## src/rtl/pwm_peripheral.sv

```systemverilog
// Drives 16 user pins from the register block: each pin is low, high, or a shared PWM waveform.
// One prescaled 8-bit counter feeds all pins; the duty value is reloaded only at the period wrap.
module pwm_peripheral #(
  parameter int CLK_DIV = 13,
  parameter int CNT_W   = 8
) (
  input  logic        clk,
  input  logic        rst_n,
  input  logic [7:0]  en_reg_out_7_0,
  input  logic [7:0]  en_reg_out_15_8,
  input  logic [7:0]  en_reg_pwm_7_0,
  input  logic [7:0]  en_reg_pwm_15_8,
  input  logic [7:0]  pwm_duty_cycle,
  output logic [15:0] out,
  output logic        period_start
);

  localparam int PS_W = (CLK_DIV > 1) ? $clog2(CLK_DIV) : 1;
  localparam logic [PS_W-1:0] PS_LAST = PS_W'(CLK_DIV - 1);

  logic [PS_W-1:0]  prescaler;
  logic [CNT_W-1:0] pwm_cnt;
  logic [CNT_W-1:0] duty_l;
  logic             tick;
  logic             wrap;
  logic             wrap_q;
  logic             pwm_sig;
  logic [15:0]      en_out;
  logic [15:0]      en_pwm;
  logic [15:0]      out_next;

  assign tick = (prescaler == PS_LAST);
  assign wrap = tick && (pwm_cnt == {CNT_W{1'b1}});

  always_ff @(posedge clk or negedge rst_n) begin
    if (!rst_n) begin
      prescaler <= '0;
    end else if (tick) begin
      prescaler <= '0;
    end else begin
      prescaler <= prescaler + 1'b1;
    end
  end

  // The wrap edge also reloads the duty buffer, so a new period never sees a half-applied duty.
  always_ff @(posedge clk or negedge rst_n) begin
    if (!rst_n) begin
      pwm_cnt <= '0;
      duty_l  <= '0;
    end else if (tick) begin
      pwm_cnt <= pwm_cnt + 1'b1;
      if (wrap) begin
        duty_l <= CNT_W'(pwm_duty_cycle);
      end
    end
  end

  // Full scale is special-cased so 0xFF means continuously on rather than 255/256.
  always_comb begin
    pwm_sig = 1'b0;
    if (duty_l == {CNT_W{1'b1}}) begin
      pwm_sig = 1'b1;
    end else begin
      pwm_sig = (pwm_cnt < duty_l);
    end
  end

  assign en_out   = {en_reg_out_15_8, en_reg_out_7_0};
  assign en_pwm   = {en_reg_pwm_15_8, en_reg_pwm_7_0};
  assign out_next = en_out & (~en_pwm | {16{pwm_sig}});

  // wrap_q delays the pulse one clk so it lines up with out first showing pwm_cnt == 0.
  always_ff @(posedge clk or negedge rst_n) begin
    if (!rst_n) begin
      out          <= '0;
      wrap_q       <= 1'b0;
      period_start <= 1'b0;
    end else begin
      out          <= out_next;
      wrap_q       <= wrap;
      period_start <= wrap_q;
    end
  end

endmodule

```

## config.mk

```make
export PLATFORM = asap7
export DESIGN_NAME = pwm_peripheral
export DESIGN_NICKNAME = d
export VERILOG_FILES = /design/src/rtl/pwm_peripheral.sv
export SDC_FILE = /design/constraint.sdc
export NUM_CORES = 1
export LEC_CHECK = 0
export ABC_CLOCK_PERIOD_IN_PS = 350
export BUFFER_PORTS_ARGS = -buffer_cell BUFx2_ASAP7_75t_R
export CAP_MARGIN = 25
export CORE_AREA = 1.2 1.2 8.9 9.1
export CORNER = TC
export DETAILED_ROUTE_END_ITERATION = 7
export DIE_AREA = 0 0 10.1 10.3
export PLACE_DENSITY = 0.8
export SKIP_CTS_REPAIR_TIMING = 1
export SKIP_LAST_GASP = 1
export SYNTH_ARGS = -nofsm -noshare
export SYNTH_HDL_FRONTEND = slang
export SYNTH_SLANG_ARGS = --single-unit
```

## constraint.sdc

```tcl
# times in ps, capacitances in fF
create_clock -name clk -period 350 [get_ports clk]
set_clock_uncertainty 5 [all_clocks]
set_input_delay 52.5 -clock clk [delete_from_list [all_inputs] [get_ports clk]]
set_output_delay 52.5 -clock clk [all_outputs]
set_load 5 [all_outputs]
```

==> results.md, run 1 <==
- Arr. time, crit path: 369 ps
- Die area: 104 um2
- CP max stage delay: 83 ps
- WP data required: 382 ps
- Status: complete, no violations
- Die Span Y: 10.3 um
- Die X-Extent: 10.1 um
- Compound-gate portion of the synthesized area: 14.8%
- Crit Path Max Fanout: 16
- Total of max-cap violations: 0
- Clk Latency, worst-skew pair: 53 ps
- CTS sink count: 38
- Worst-Margin Slew: 164 ps
- Worst ir drop on vdd: 2050 uV
- Fmax: between 2 and 3 GHz
- DPL Wire Length: 454 um
- Syn avg cell area: 0.137 um2
- Fraction of layout cells with a size suffix above 1: 36.6%
- Clock Pin Slew Worst Setup and Hold Paths: 36 ps
- Pins Over Slew Limit: 0
- DR WL M3: ~280 um
- # nets final: approximately 360
- Synthesized cell area: 31.1 um2
- Leakage power: 0.0281 uW
- Ports: 59
- Syn. warnings: 1
- Root buffer cell: BUFx2
- Layout area overhead: 24.5%
- Pin count of the biggest net entering global routing: 39
- Clk buf depth: 2
- First-pass GRT wire length: 940 um
- First DRT Iteration DRCs: 53
- ANT cells: 0
- Ranking of synthesized cells by area: DFFASRHQNx1, NAND2x1, OA211x2, OR3x1, INVx1
- Vias in the first global route: around 2200
- Crit-path slowest cell: DFFASRHQNx1
- Total track usage: between 6 and 7%
- Hold Crit Class: in -> reg
- XOR/XNOR share of the synthesized area: just over 6%
- Grt total ovfl: 0
- GPL Wtd Cong: 0.540
- Setup-failing EPs final: 0
- PD cells: roughly 5200 nW/um2
- Top-area cell type share of the netlist area: 46.4%
- Port Buffers: 58
- Startpoint Class: register
- Vias per cell: about 6
- Mapped Cells: between 200 and 250
- Yosys reg bits: 38
- Min Tclk post-route: 337 ps
- Relative slew slack: 48.8%
- # H-tree levels: 2
- RSZ-0062 raised after global routing: false
- Post-DRT Antenna Nets: 0
- Area leader, netlist: DFFASRHQNx1
- DRT Wirelength: 588 um
- Area share of and/or/nand/nor cells after synthesis: 23.1%
- CTS tree: done
- DR WL/cell: 1.56 um
- Final Cycle Share: slightly below 100%
- DRT M2 WL: 198 um
- Count of cell types in the netlist: 26
- DRC: 0
- Power, Total: 199 uW
- Final Hold Viols: 0
- Adder-Cell Fraction of Synth Area: 0%
- Total CTS buffers: 5
- Core Area: 57.6 um2
- Initial Utilization: 54.0%
- Sequential area share after synthesis: 46.4%
- M4 WL: about 70 um
- Setup TNS Final: 0 ps
- Critical Path, Cell by Cell: INVx1 -> OR5x1 -> OR3x1 -> NAND2x1 -> OA21x2
- DRT Pass-1 Iters: 2
- Critical path capture point type: register
- Main combinational cell family by area after synthesis: simple AND/OR/NAND/NOR gates
- # rows: 28
- CP Class: reg -> reg
- Routed via count: 2229
[routing by layer]
metal  track usage, %  vias up  share of wire (%)
M1                  -      888                  -
M2               13.3     1176                 34
M3               13.5      130                 48
M4               4.07       35                 12
M5               3.42        0                6.0
M6                  0        0                  0
M7                  0        -                  0
[worst paths after layout]
path,startpoint,endpoint,slack (ps),cells past startpoint
setup / recovery,prescaler[0]$_DFF_PN0_,duty_l[0]$_DFFE_PN0P_,13,5
hold / removal,pwm_duty_cycle[7],duty_l[7]$_DFFE_PN0P_,9,2
setup reg to reg,prescaler[0]$_DFF_PN0_,duty_l[0]$_DFFE_PN0P_,13,5
hold reg to reg,wrap_q$_DFF_PN0_,period_start$_DFF_PN0_,40,1
max in group asynchronous,rst_n,pwm_cnt[2]$_DFFE_PN0P_,285,1
min in group asynchronous,rst_n,out[15]$_DFF_PN0_,17,1
[synthesized netlist by cell type]
cell / number
AO32x1: 1
AND3x1: 17
DFFASRHQNx1: 38
XNOR2x2: 11
INVx2: 1
INVx1: 45
AND2x2: 6
OAI21x1: 4
BUFx6f: 2
OR5x1: 1
TIEHIx1: 1
AND4x1: 1
NOR2x1: 3
OR3x1: 24
OR2x2: 2
OAI22x1: 1
OR4x1: 3
AO22x1: 1
OA211x2: 18
XOR2x2: 1
OA21x2: 9
NAND2x1: 24
BUFx2: 8
AO31x2: 1
AO21x1: 3
AO211x2: 1
[registers in the layout, summed over array words and instances (netlist names)]
| register | flops |
|---|---|
| pwm_cnt | 8 |
| prescaler | 4 |
| out | 16 |
| wrap_q | 1 |
| period_start | 1 |
| duty_l | 8 |
[power breakdown]
group	switching (uW)	total, uW	internal (uW)
logic	18.4	34.5	16.0
registers	0.790	84.8	84.0
clock network	42.6	80.0	37.4
[worst max-delay path: cells and delay by family (launching register included)]
family                 cells  cell delay, ps
AND/OR/NAND/NOR            3             174
flip-flops                 1              83
AO/OA/AOI/OAI              1              25
buffers and inverters      1              28
[kinds of logic (layout without fill, tap and decap cells)]
| kind of cell | after synthesis | in the layout |
|---|---|---|
| other cells | 1 | 38 |
| buf+inv | 56 | 114 |
| simple gates | 81 | 81 |
| flops | 38 | 38 |
| xor+xnor | 12 | 12 |
| compound gates | 39 | 39 |
[placed cells by master, fill, tap and decap left out, types with 4 or more instances in the layout]
| cell type | netlist | routed |
|---|---|---|
| INVx1 | 45 | 45 |
| OR3x1 | 24 | 24 |
| NAND2x1 | 24 | 24 |
| AND2x2 | 6 | 6 |
| XNOR2x2 | 11 | 11 |
| OAI21x1 | 4 | 4 |
| AND3x1 | 17 | 17 |
| BUFx2 | 8 | 63 |
| OA21x2 | 9 | 9 |
| OA211x2 | 18 | 18 |
| DFFASRHQNx1 | 38 | 38 |
| TIEHIx1 | 1 | 38 |
[metrics by stage]
stage | util, % | cell area (um2) | cells | setup slack, ps | hold slack, ps
6_report | 67.2 | 38.7 | 378 | 12.6 | 8.91
5_1_grt | 67.2 | 38.7 | 378 | 2.45 | 5.67
4_1_cts | 67.2 | 38.7 | 378 | 14.3 | 8.15
3_5_place_dp | 65.7 | 37.8 | 370 | 20.0 | 42.9
3_3_place_gp | 65.7 | 37.8 | 370 | 25.1 | 41.9
2_1_floorplan | - | 32.7 | 264 | 50.0 | 26.3
[layout make-up]
cell class | instances | area [um2]
tie | 38 | 1.66
multi-input combinational | 132 | 13.7
clock buffer | 7 | 0.744
sequential | 38 | 14.4
fill | 311 | 18.9
clock inverter | 1 | 0.0875
tap | 56 | 1.63
inverter | 46 | 2.03
timing repair buffer | 60 | 4.40
Note: power is estimated with default switching activity, not from simulation.
==> run 2: changes to the inputs <==
Settings changed: REMOVE_ABC_BUFFERS set to 1.
==> results.md, run 2 (same netlist as run 1, synthesis figures left out) <==
- CTS sink count: 38 (unchanged)
- Relative slew slack: 48.7% (was 48.8%)
- Largest register FFs: 16 (unchanged)
- Clk buf depth: 2 (unchanged)
- Die area: 104 um2 (unchanged)
- Pins Over Slew Limit: 0 (unchanged)
- Setup TNS Final: 0 ps (unchanged)
- Layout area overhead: 24.5% (unchanged)
- Non-Filler Instances: 378 (unchanged)
- Clock Pin Slew Worst Setup and Hold Paths: 34 ps (was 36 ps)
- Worst-Margin Slew: 164 ps (about the same)
- Most frequent cells in the layout: BUFx2, INVx1, DFFASRHQNx1, TIEHIx1, NAND2x1 (was BUFx2, INVx1, DFFASRHQNx1, TIEHIx1)
- Final Hold Viols: 0 (unchanged)
- WP data required: 380 ps (was 382 ps)
- Crit Path Max Fanout: 16 (unchanged)
- Area of the multi-input gates: 13.7 um2 (about the same)
- Ports: 59 (unchanged)
- RSZ-0062 raised after global routing: false (unchanged)
- First-pass GRT wire length: 957 um (was 940 um)
- Status: complete, no violations (unchanged)
- First DRT Iteration DRCs: 38 (was 53)
- DP Area: 37.8 um2 (unchanged)
- Critical path capture point type: register (unchanged)
- PD cells: 5130 nW/um2 (was 5150 nW/um2)
- DRC: 0 (unchanged)
- Most common cell after layout, fill and taps aside: BUFx2 (unchanged)
- Final Cycle Share: 90.4% (was 96.4%)
- Initial Utilization: 54.0% (unchanged)
- Core Area: 57.6 um2 (unchanged)
- Total of max-cap violations: 0 (unchanged)
- Power, Total: 198 uW (was 199 uW)
- DRT Pass-1 Iters: 4 (was 2)
- Arr. time, crit path: 347 ps (was 369 ps)
- Dpl ws: 20.8 ps (was 20.0 ps)
- Root buffer cell: BUFx2 (unchanged)
- DRT Wirelength: 592 um (was 588 um)
- DPL Wire Length: 436 um (was 454 um)
- Total track usage: 7.08% (was 6.95%)
- Register area: 14.4 um2 (unchanged)
- Worst ir drop on vdd: 2060 uV (was 2050 uV)
- CTS tree: done (unchanged)
- Die Span Y: 10.3 um (unchanged)
- Hold Crit Class: in -> reg (unchanged)
- Grt total ovfl: 0 (unchanged)
- Placed Cells: 370 (unchanged)
- ANT cells: 0 (unchanged)
- Total CTS buffers: 5 (unchanged)
- Fmax: 3.16 GHz (was 2.96 GHz)
- Post-route cell area: 38.7 um2 (unchanged)
- Vias in the first global route: 2144 (was 2182)
- # rows: 28 (unchanged)
- Startpoint Class: register (unchanged)
- Most flops, register: out (unchanged)
- Min Tclk post-route: 316 ps (was 337 ps)
- Post-DRT Antenna Nets: 0 (unchanged)
- Pin count of the biggest net entering global routing: 39 (unchanged)
- Fillers: 333 (was 311)
- Clk Latency, worst-skew pair: 53 ps (about the same)
- Die X-Extent: 10.1 um (unchanged)
- DR WL/cell: 1.57 um (was 1.56 um)
- Fraction of layout cells with a size suffix above 1: 37.0% (was 36.6%)
- Port Buffers: 58 (unchanged)
- Largest regs: out (16), duty_l (8), pwm_cnt (8) (unchanged)
- # H-tree levels: 2 (unchanged)
- GPL Wtd Cong: 0.503 (was 0.540)
- # nets final: 363 (unchanged)
- Routed via count: 2286 (was 2229)
- CP Class: reg -> reg (unchanged)
- Vias per cell: 6.05 (was 5.90)
- Post-route setup slack: 33.7 ps (was 12.6 ps)
- Leakage power: 0.0281 uW (about the same)
- Setup-failing EPs final: 0 (unchanged)
-- run 2: layer usage --
layer / track usage, % / vias to the layer above / wire (um) / part of all wire, %
M1: - / 888 / - / -
M2: 14.8 / 1209 / 201 / 34
M3: 14.0 / 150 / 280 / 47
M4: 2.81 / 39 / 71 / 12
M5: 3.07 / 0 / 38 / 6.4
M6: 0 / 0 / 0 / 0
M7: 0 / - / 0 / 0
-- run 2: worst paths after layout --
kind	startpoint	to	slack (ps)	cells after the start
setup / recovery	prescaler[0]$_DFF_PN0_	duty_l[5]$_DFFE_PN0P_	34	5
hold / removal	pwm_duty_cycle[7]	duty_l[7]$_DFFE_PN0P_	9	2
setup reg to reg	prescaler[0]$_DFF_PN0_	duty_l[5]$_DFFE_PN0P_	34	5
hold reg to reg	wrap_q$_DFF_PN0_	period_start$_DFF_PN0_	40	1
max in group asynchronous	rst_n	out[12]$_DFF_PN0_	284	1
min in group asynchronous	rst_n	wrap_q$_DFF_PN0_	18	1
-- run 2: final cells by class --
class	instances	share of cell area, %
Tap cell	56	4.22
Inverter	46	5.24
Clock buffer	8	2.11
Sequential cell	38	37.3
Tie cell	38	4.30
Multi-Input combinational cell	132	35.5
Timing Repair Buffer	60	11.4
-- run 2: critical path, stage by stage, from the launching register on --
cell and delay (ps):
DFFASRHQNx1 82, INVx1 28, OR5x1 68, OR3x2 69, NAND2x1 21, OA21x2 24
-- run 2: where the power goes --
group | internal, uW | switching (uW)
Clock | 38.8 | 40.2
Combinational | 16.0 | 18.4
Sequential | 84.1 | 0.767
Total | 139 | 59.4
-- run 2: through the flow --
step / hold WS [ps] / util (%)
2_1_floorplan: 26.3 / -
3_3_place_gp: 44.9 / 65.7
3_5_place_dp: 42.0 / 65.7
4_1_cts: 8.01 / 67.1
5_1_grt: 4.42 / 67.2
6_report: 8.76 / 67.2
==> run 3: changes to the inputs <==
Settings changed: CORE_AREA 1.2 1.2 8.9 9.1 to 0.5 0.5 8.2 8.4, DIE_AREA 0 0 10.1 10.3 to 0 0 8.7 8.9.
==> results.md, run 3 (same netlist as run 1, synthesis figures left out) <==
- Total track usage: 9.70% (was 7.08%)
- Pins Over Slew Limit: 0 (unchanged)
- Setup TNS Final: 0 ps (unchanged)
- First-pass GRT wire length: 945 um (was 957 um)
- GPL Wtd Cong: 0.511 (was 0.503)
- Grt total ovfl: 0 (unchanged)
- DRT Pass-1 Iters: 4 (unchanged)
- Pin count of the biggest net entering global routing: 39 (unchanged)
- Int Pwr: 139 uW (about the same)
- Most used cell along the critical path: OR3x1
- Critical path capture point type: register (unchanged)
- Die X-Extent: 8.70 um (was 10.1 um)
- Psw: 61.1 uW (was 59.4 uW)
- Relative slew slack: 45.4% (was 48.7%)
- Die Span Y: 8.90 um (was 10.3 um)
- Setup slack, reg-to-reg: 30 ps (was 34 ps)
- Status: complete, no violations (unchanged)
- R2R depth: 5 (unchanged)
- Vias per cell: 5.99 (was 6.05)
- Most common cell after layout, fill and taps aside: BUFx2 (unchanged)
- Die area: 77.4 um2 (was 104 um2)
- Crit-path slowest cell: DFFASRHQNx1 (unchanged)
- CP Class: reg -> reg (unchanged)
- Fin util: 65.5% (was 67.2%)
- Sequential share of power: 42.5% (was 42.8%)
- Fmax: 3.13 GHz (was 3.16 GHz)
- Layout area overhead: 25.8% (was 24.5%)
- Top delay family on crit path: simple AND/OR/NAND/NOR gates (unchanged)
- Routed via count: 2302 (was 2286)
- Vias in the first global route: 2212 (was 2144)
- Clock share of power: 40.2% (was 39.8%)
- Worst hold stages: 2 (unchanged)
- Final Cycle Share: 91.3% (was 90.4%)
- Core Area: 59.6 um2 (was 57.6 um2)
- First DRT Iteration DRCs: 69 (was 38)
- Port Buffers: 58 (unchanged)
- Final Hold Viols: 0 (unchanged)
- Hold Crit Class: in -> reg (unchanged)
- Worst ir drop on vdd: 1190 uV (was 2060 uV)
- CP max stage delay: 79 ps (was 82 ps)
- Most frequent cells in the layout: BUFx2, INVx1, DFFASRHQNx1, TIEHIx1 (was BUFx2, INVx1, DFFASRHQNx1, TIEHIx1, NAND2x1)
- Total of max-cap violations: 0 (unchanged)
- Ports: 59 (unchanged)
- Largest regs: out (16), duty_l (8), pwm_cnt (8) (unchanged)
- # H-tree levels: 2 (unchanged)
- Most flops, register: out (unchanged)
- CTS tree: done (unchanged)
- Fraction of layout cells with a size suffix above 1: 37.4% (was 37.0%)
- Crit Path Max Fanout: 15 (was 16)
- Stages on the worst setup path: 5 (unchanged)
- Bufs and invs on worst path: 0 (was 1)
- # rows: 29 (was 28)
- Total CTS buffers: 5 (unchanged)
- ANT cells: 0 (unchanged)
- WP data required: 382 ps (was 380 ps)
- Fillers: 333 (unchanged)
- Critical Path, Cell by Cell: OR3x1 -> OR5x1 -> OR3x1 -> NAND2x1 -> OA21x2 (was INVx1 -> OR5x1 -> OR3x2 -> NAND2x1 -> OA21x2)
- DPL Wire Length: 427 um (was 436 um)
- Min Tclk post-route: 320 ps (was 316 ps)
- DRT Wirelength: 580 um (was 592 um)
- Root buffer cell: BUFx2 (unchanged)
- Sw Ratio: 30.6% (was 30.0%)
- CTS sink count: 38 (unchanged)
- Share of total power in combinational logic: 17.3% (was 17.4%)
- Worst-Margin Slew: 175 ps (was 164 ps)
- Largest register FFs: 16 (unchanged)
- PD cells: 5120 nW/um2 (was 5130 nW/um2)
- Initial Utilization: 52.1% (was 54.0%)
- Clock Pin Slew Worst Setup and Hold Paths: 36 ps (was 34 ps)
- Setup-failing EPs final: 0 (unchanged)
- Clk buf depth: 2 (unchanged)
- DR WL/cell: 1.51 um (was 1.57 um)
- Leakage power: 0.0288 uW (was 0.0281 uW)
- Startpoint Class: register (unchanged)
- # nets final: 367 (was 363)
- Arr. time, crit path: 352 ps (was 347 ps)
- RSZ-0062 raised after global routing: false (unchanged)
- DRC: 0 (unchanged)
- Clk Latency, worst-skew pair: 54 ps (was 53 ps)
- Post-DRT Antenna Nets: 0 (unchanged)
-- run 3: cell types whose count changed in the layout (fill, tap and decap cells not counted) --
cell,delta
BUFx3,+4
OR3x1,+1
OR3x2,-1
-- run 3: area by class of cell --
cell class | count | area, um2 | area share [%]
flip-flops and latches | 38 | 14.4 | 36.9
tie cells | 38 | 1.66 | 4.26
clock buffers | 8 | 0.816 | 2.09
inverters | 46 | 2.03 | 5.19
repair buffers | 64 | 4.75 | 12.2
well taps | 58 | 1.69 | 4.33
multi-input cells | 132 | 13.7 | 35.1
-- run 3: power groups by stage --
stage,sequential (uW),clock [uW],combinational (uW)
after global placement,87.8,0,34.2
after CTS,84.9,80.3,34.6
after floorplan,87.7,0,19.8
after detailed placement,87.8,0,34.6
after global routing,85.0,84.1,36.4
final,84.9,80.4,34.6
-- run 3: layer usage --
layer	vias to the layer above	GRT usage (%)	wire length [um]
M7	-	0	0
M6	0	0	0
M5	0	3.51	17
M4	30	3.50	62
M3	156	19.9	303
M2	1220	20.5	197
M1	896	-	-
-- run 3: worst register-to-register path, stage delays in order (launching register included) --
cell and delay [ps]:
DFFASRHQNx1 79, OR3x1 35, OR5x1 51, OR3x1 76
NAND2x1 31, OA21x2 25
-- run 3: path summary, 6_finish.rpt --
| path | from | end |
|---|---|---|
| min reg2reg | wrap_q$_DFF_PN0_ | period_start$_DFF_PN0_ |
| max reg2reg | pwm_cnt[0]$_DFFE_PN0P_ | duty_l[4]$_DFFE_PN0P_ |
| min | pwm_duty_cycle[7] | duty_l[7]$_DFFE_PN0P_ |
| max in group asynchronous | rst_n | out[2]$_DFF_PN0_ |
| min in group asynchronous | rst_n | out[4]$_DFF_PN0_ |
| max | pwm_cnt[0]$_DFFE_PN0P_ | duty_l[4]$_DFFE_PN0P_ |
-- run 3: metrics by stage --
stage	cell area, um2	setup slack, ps	hold WS, ps	total power [uW]	cells
after floorplan	31.8	36.8	26.3	107	254
after global placement	38.2	44.0	42.1	122	376
after detailed placement	38.2	38.7	43.0	122	376
after CTS	39.1	32.8	6.89	200	384
after global routing	39.1	22.5	2.03	205	384
final	39.1	30.4	7.46	200	384
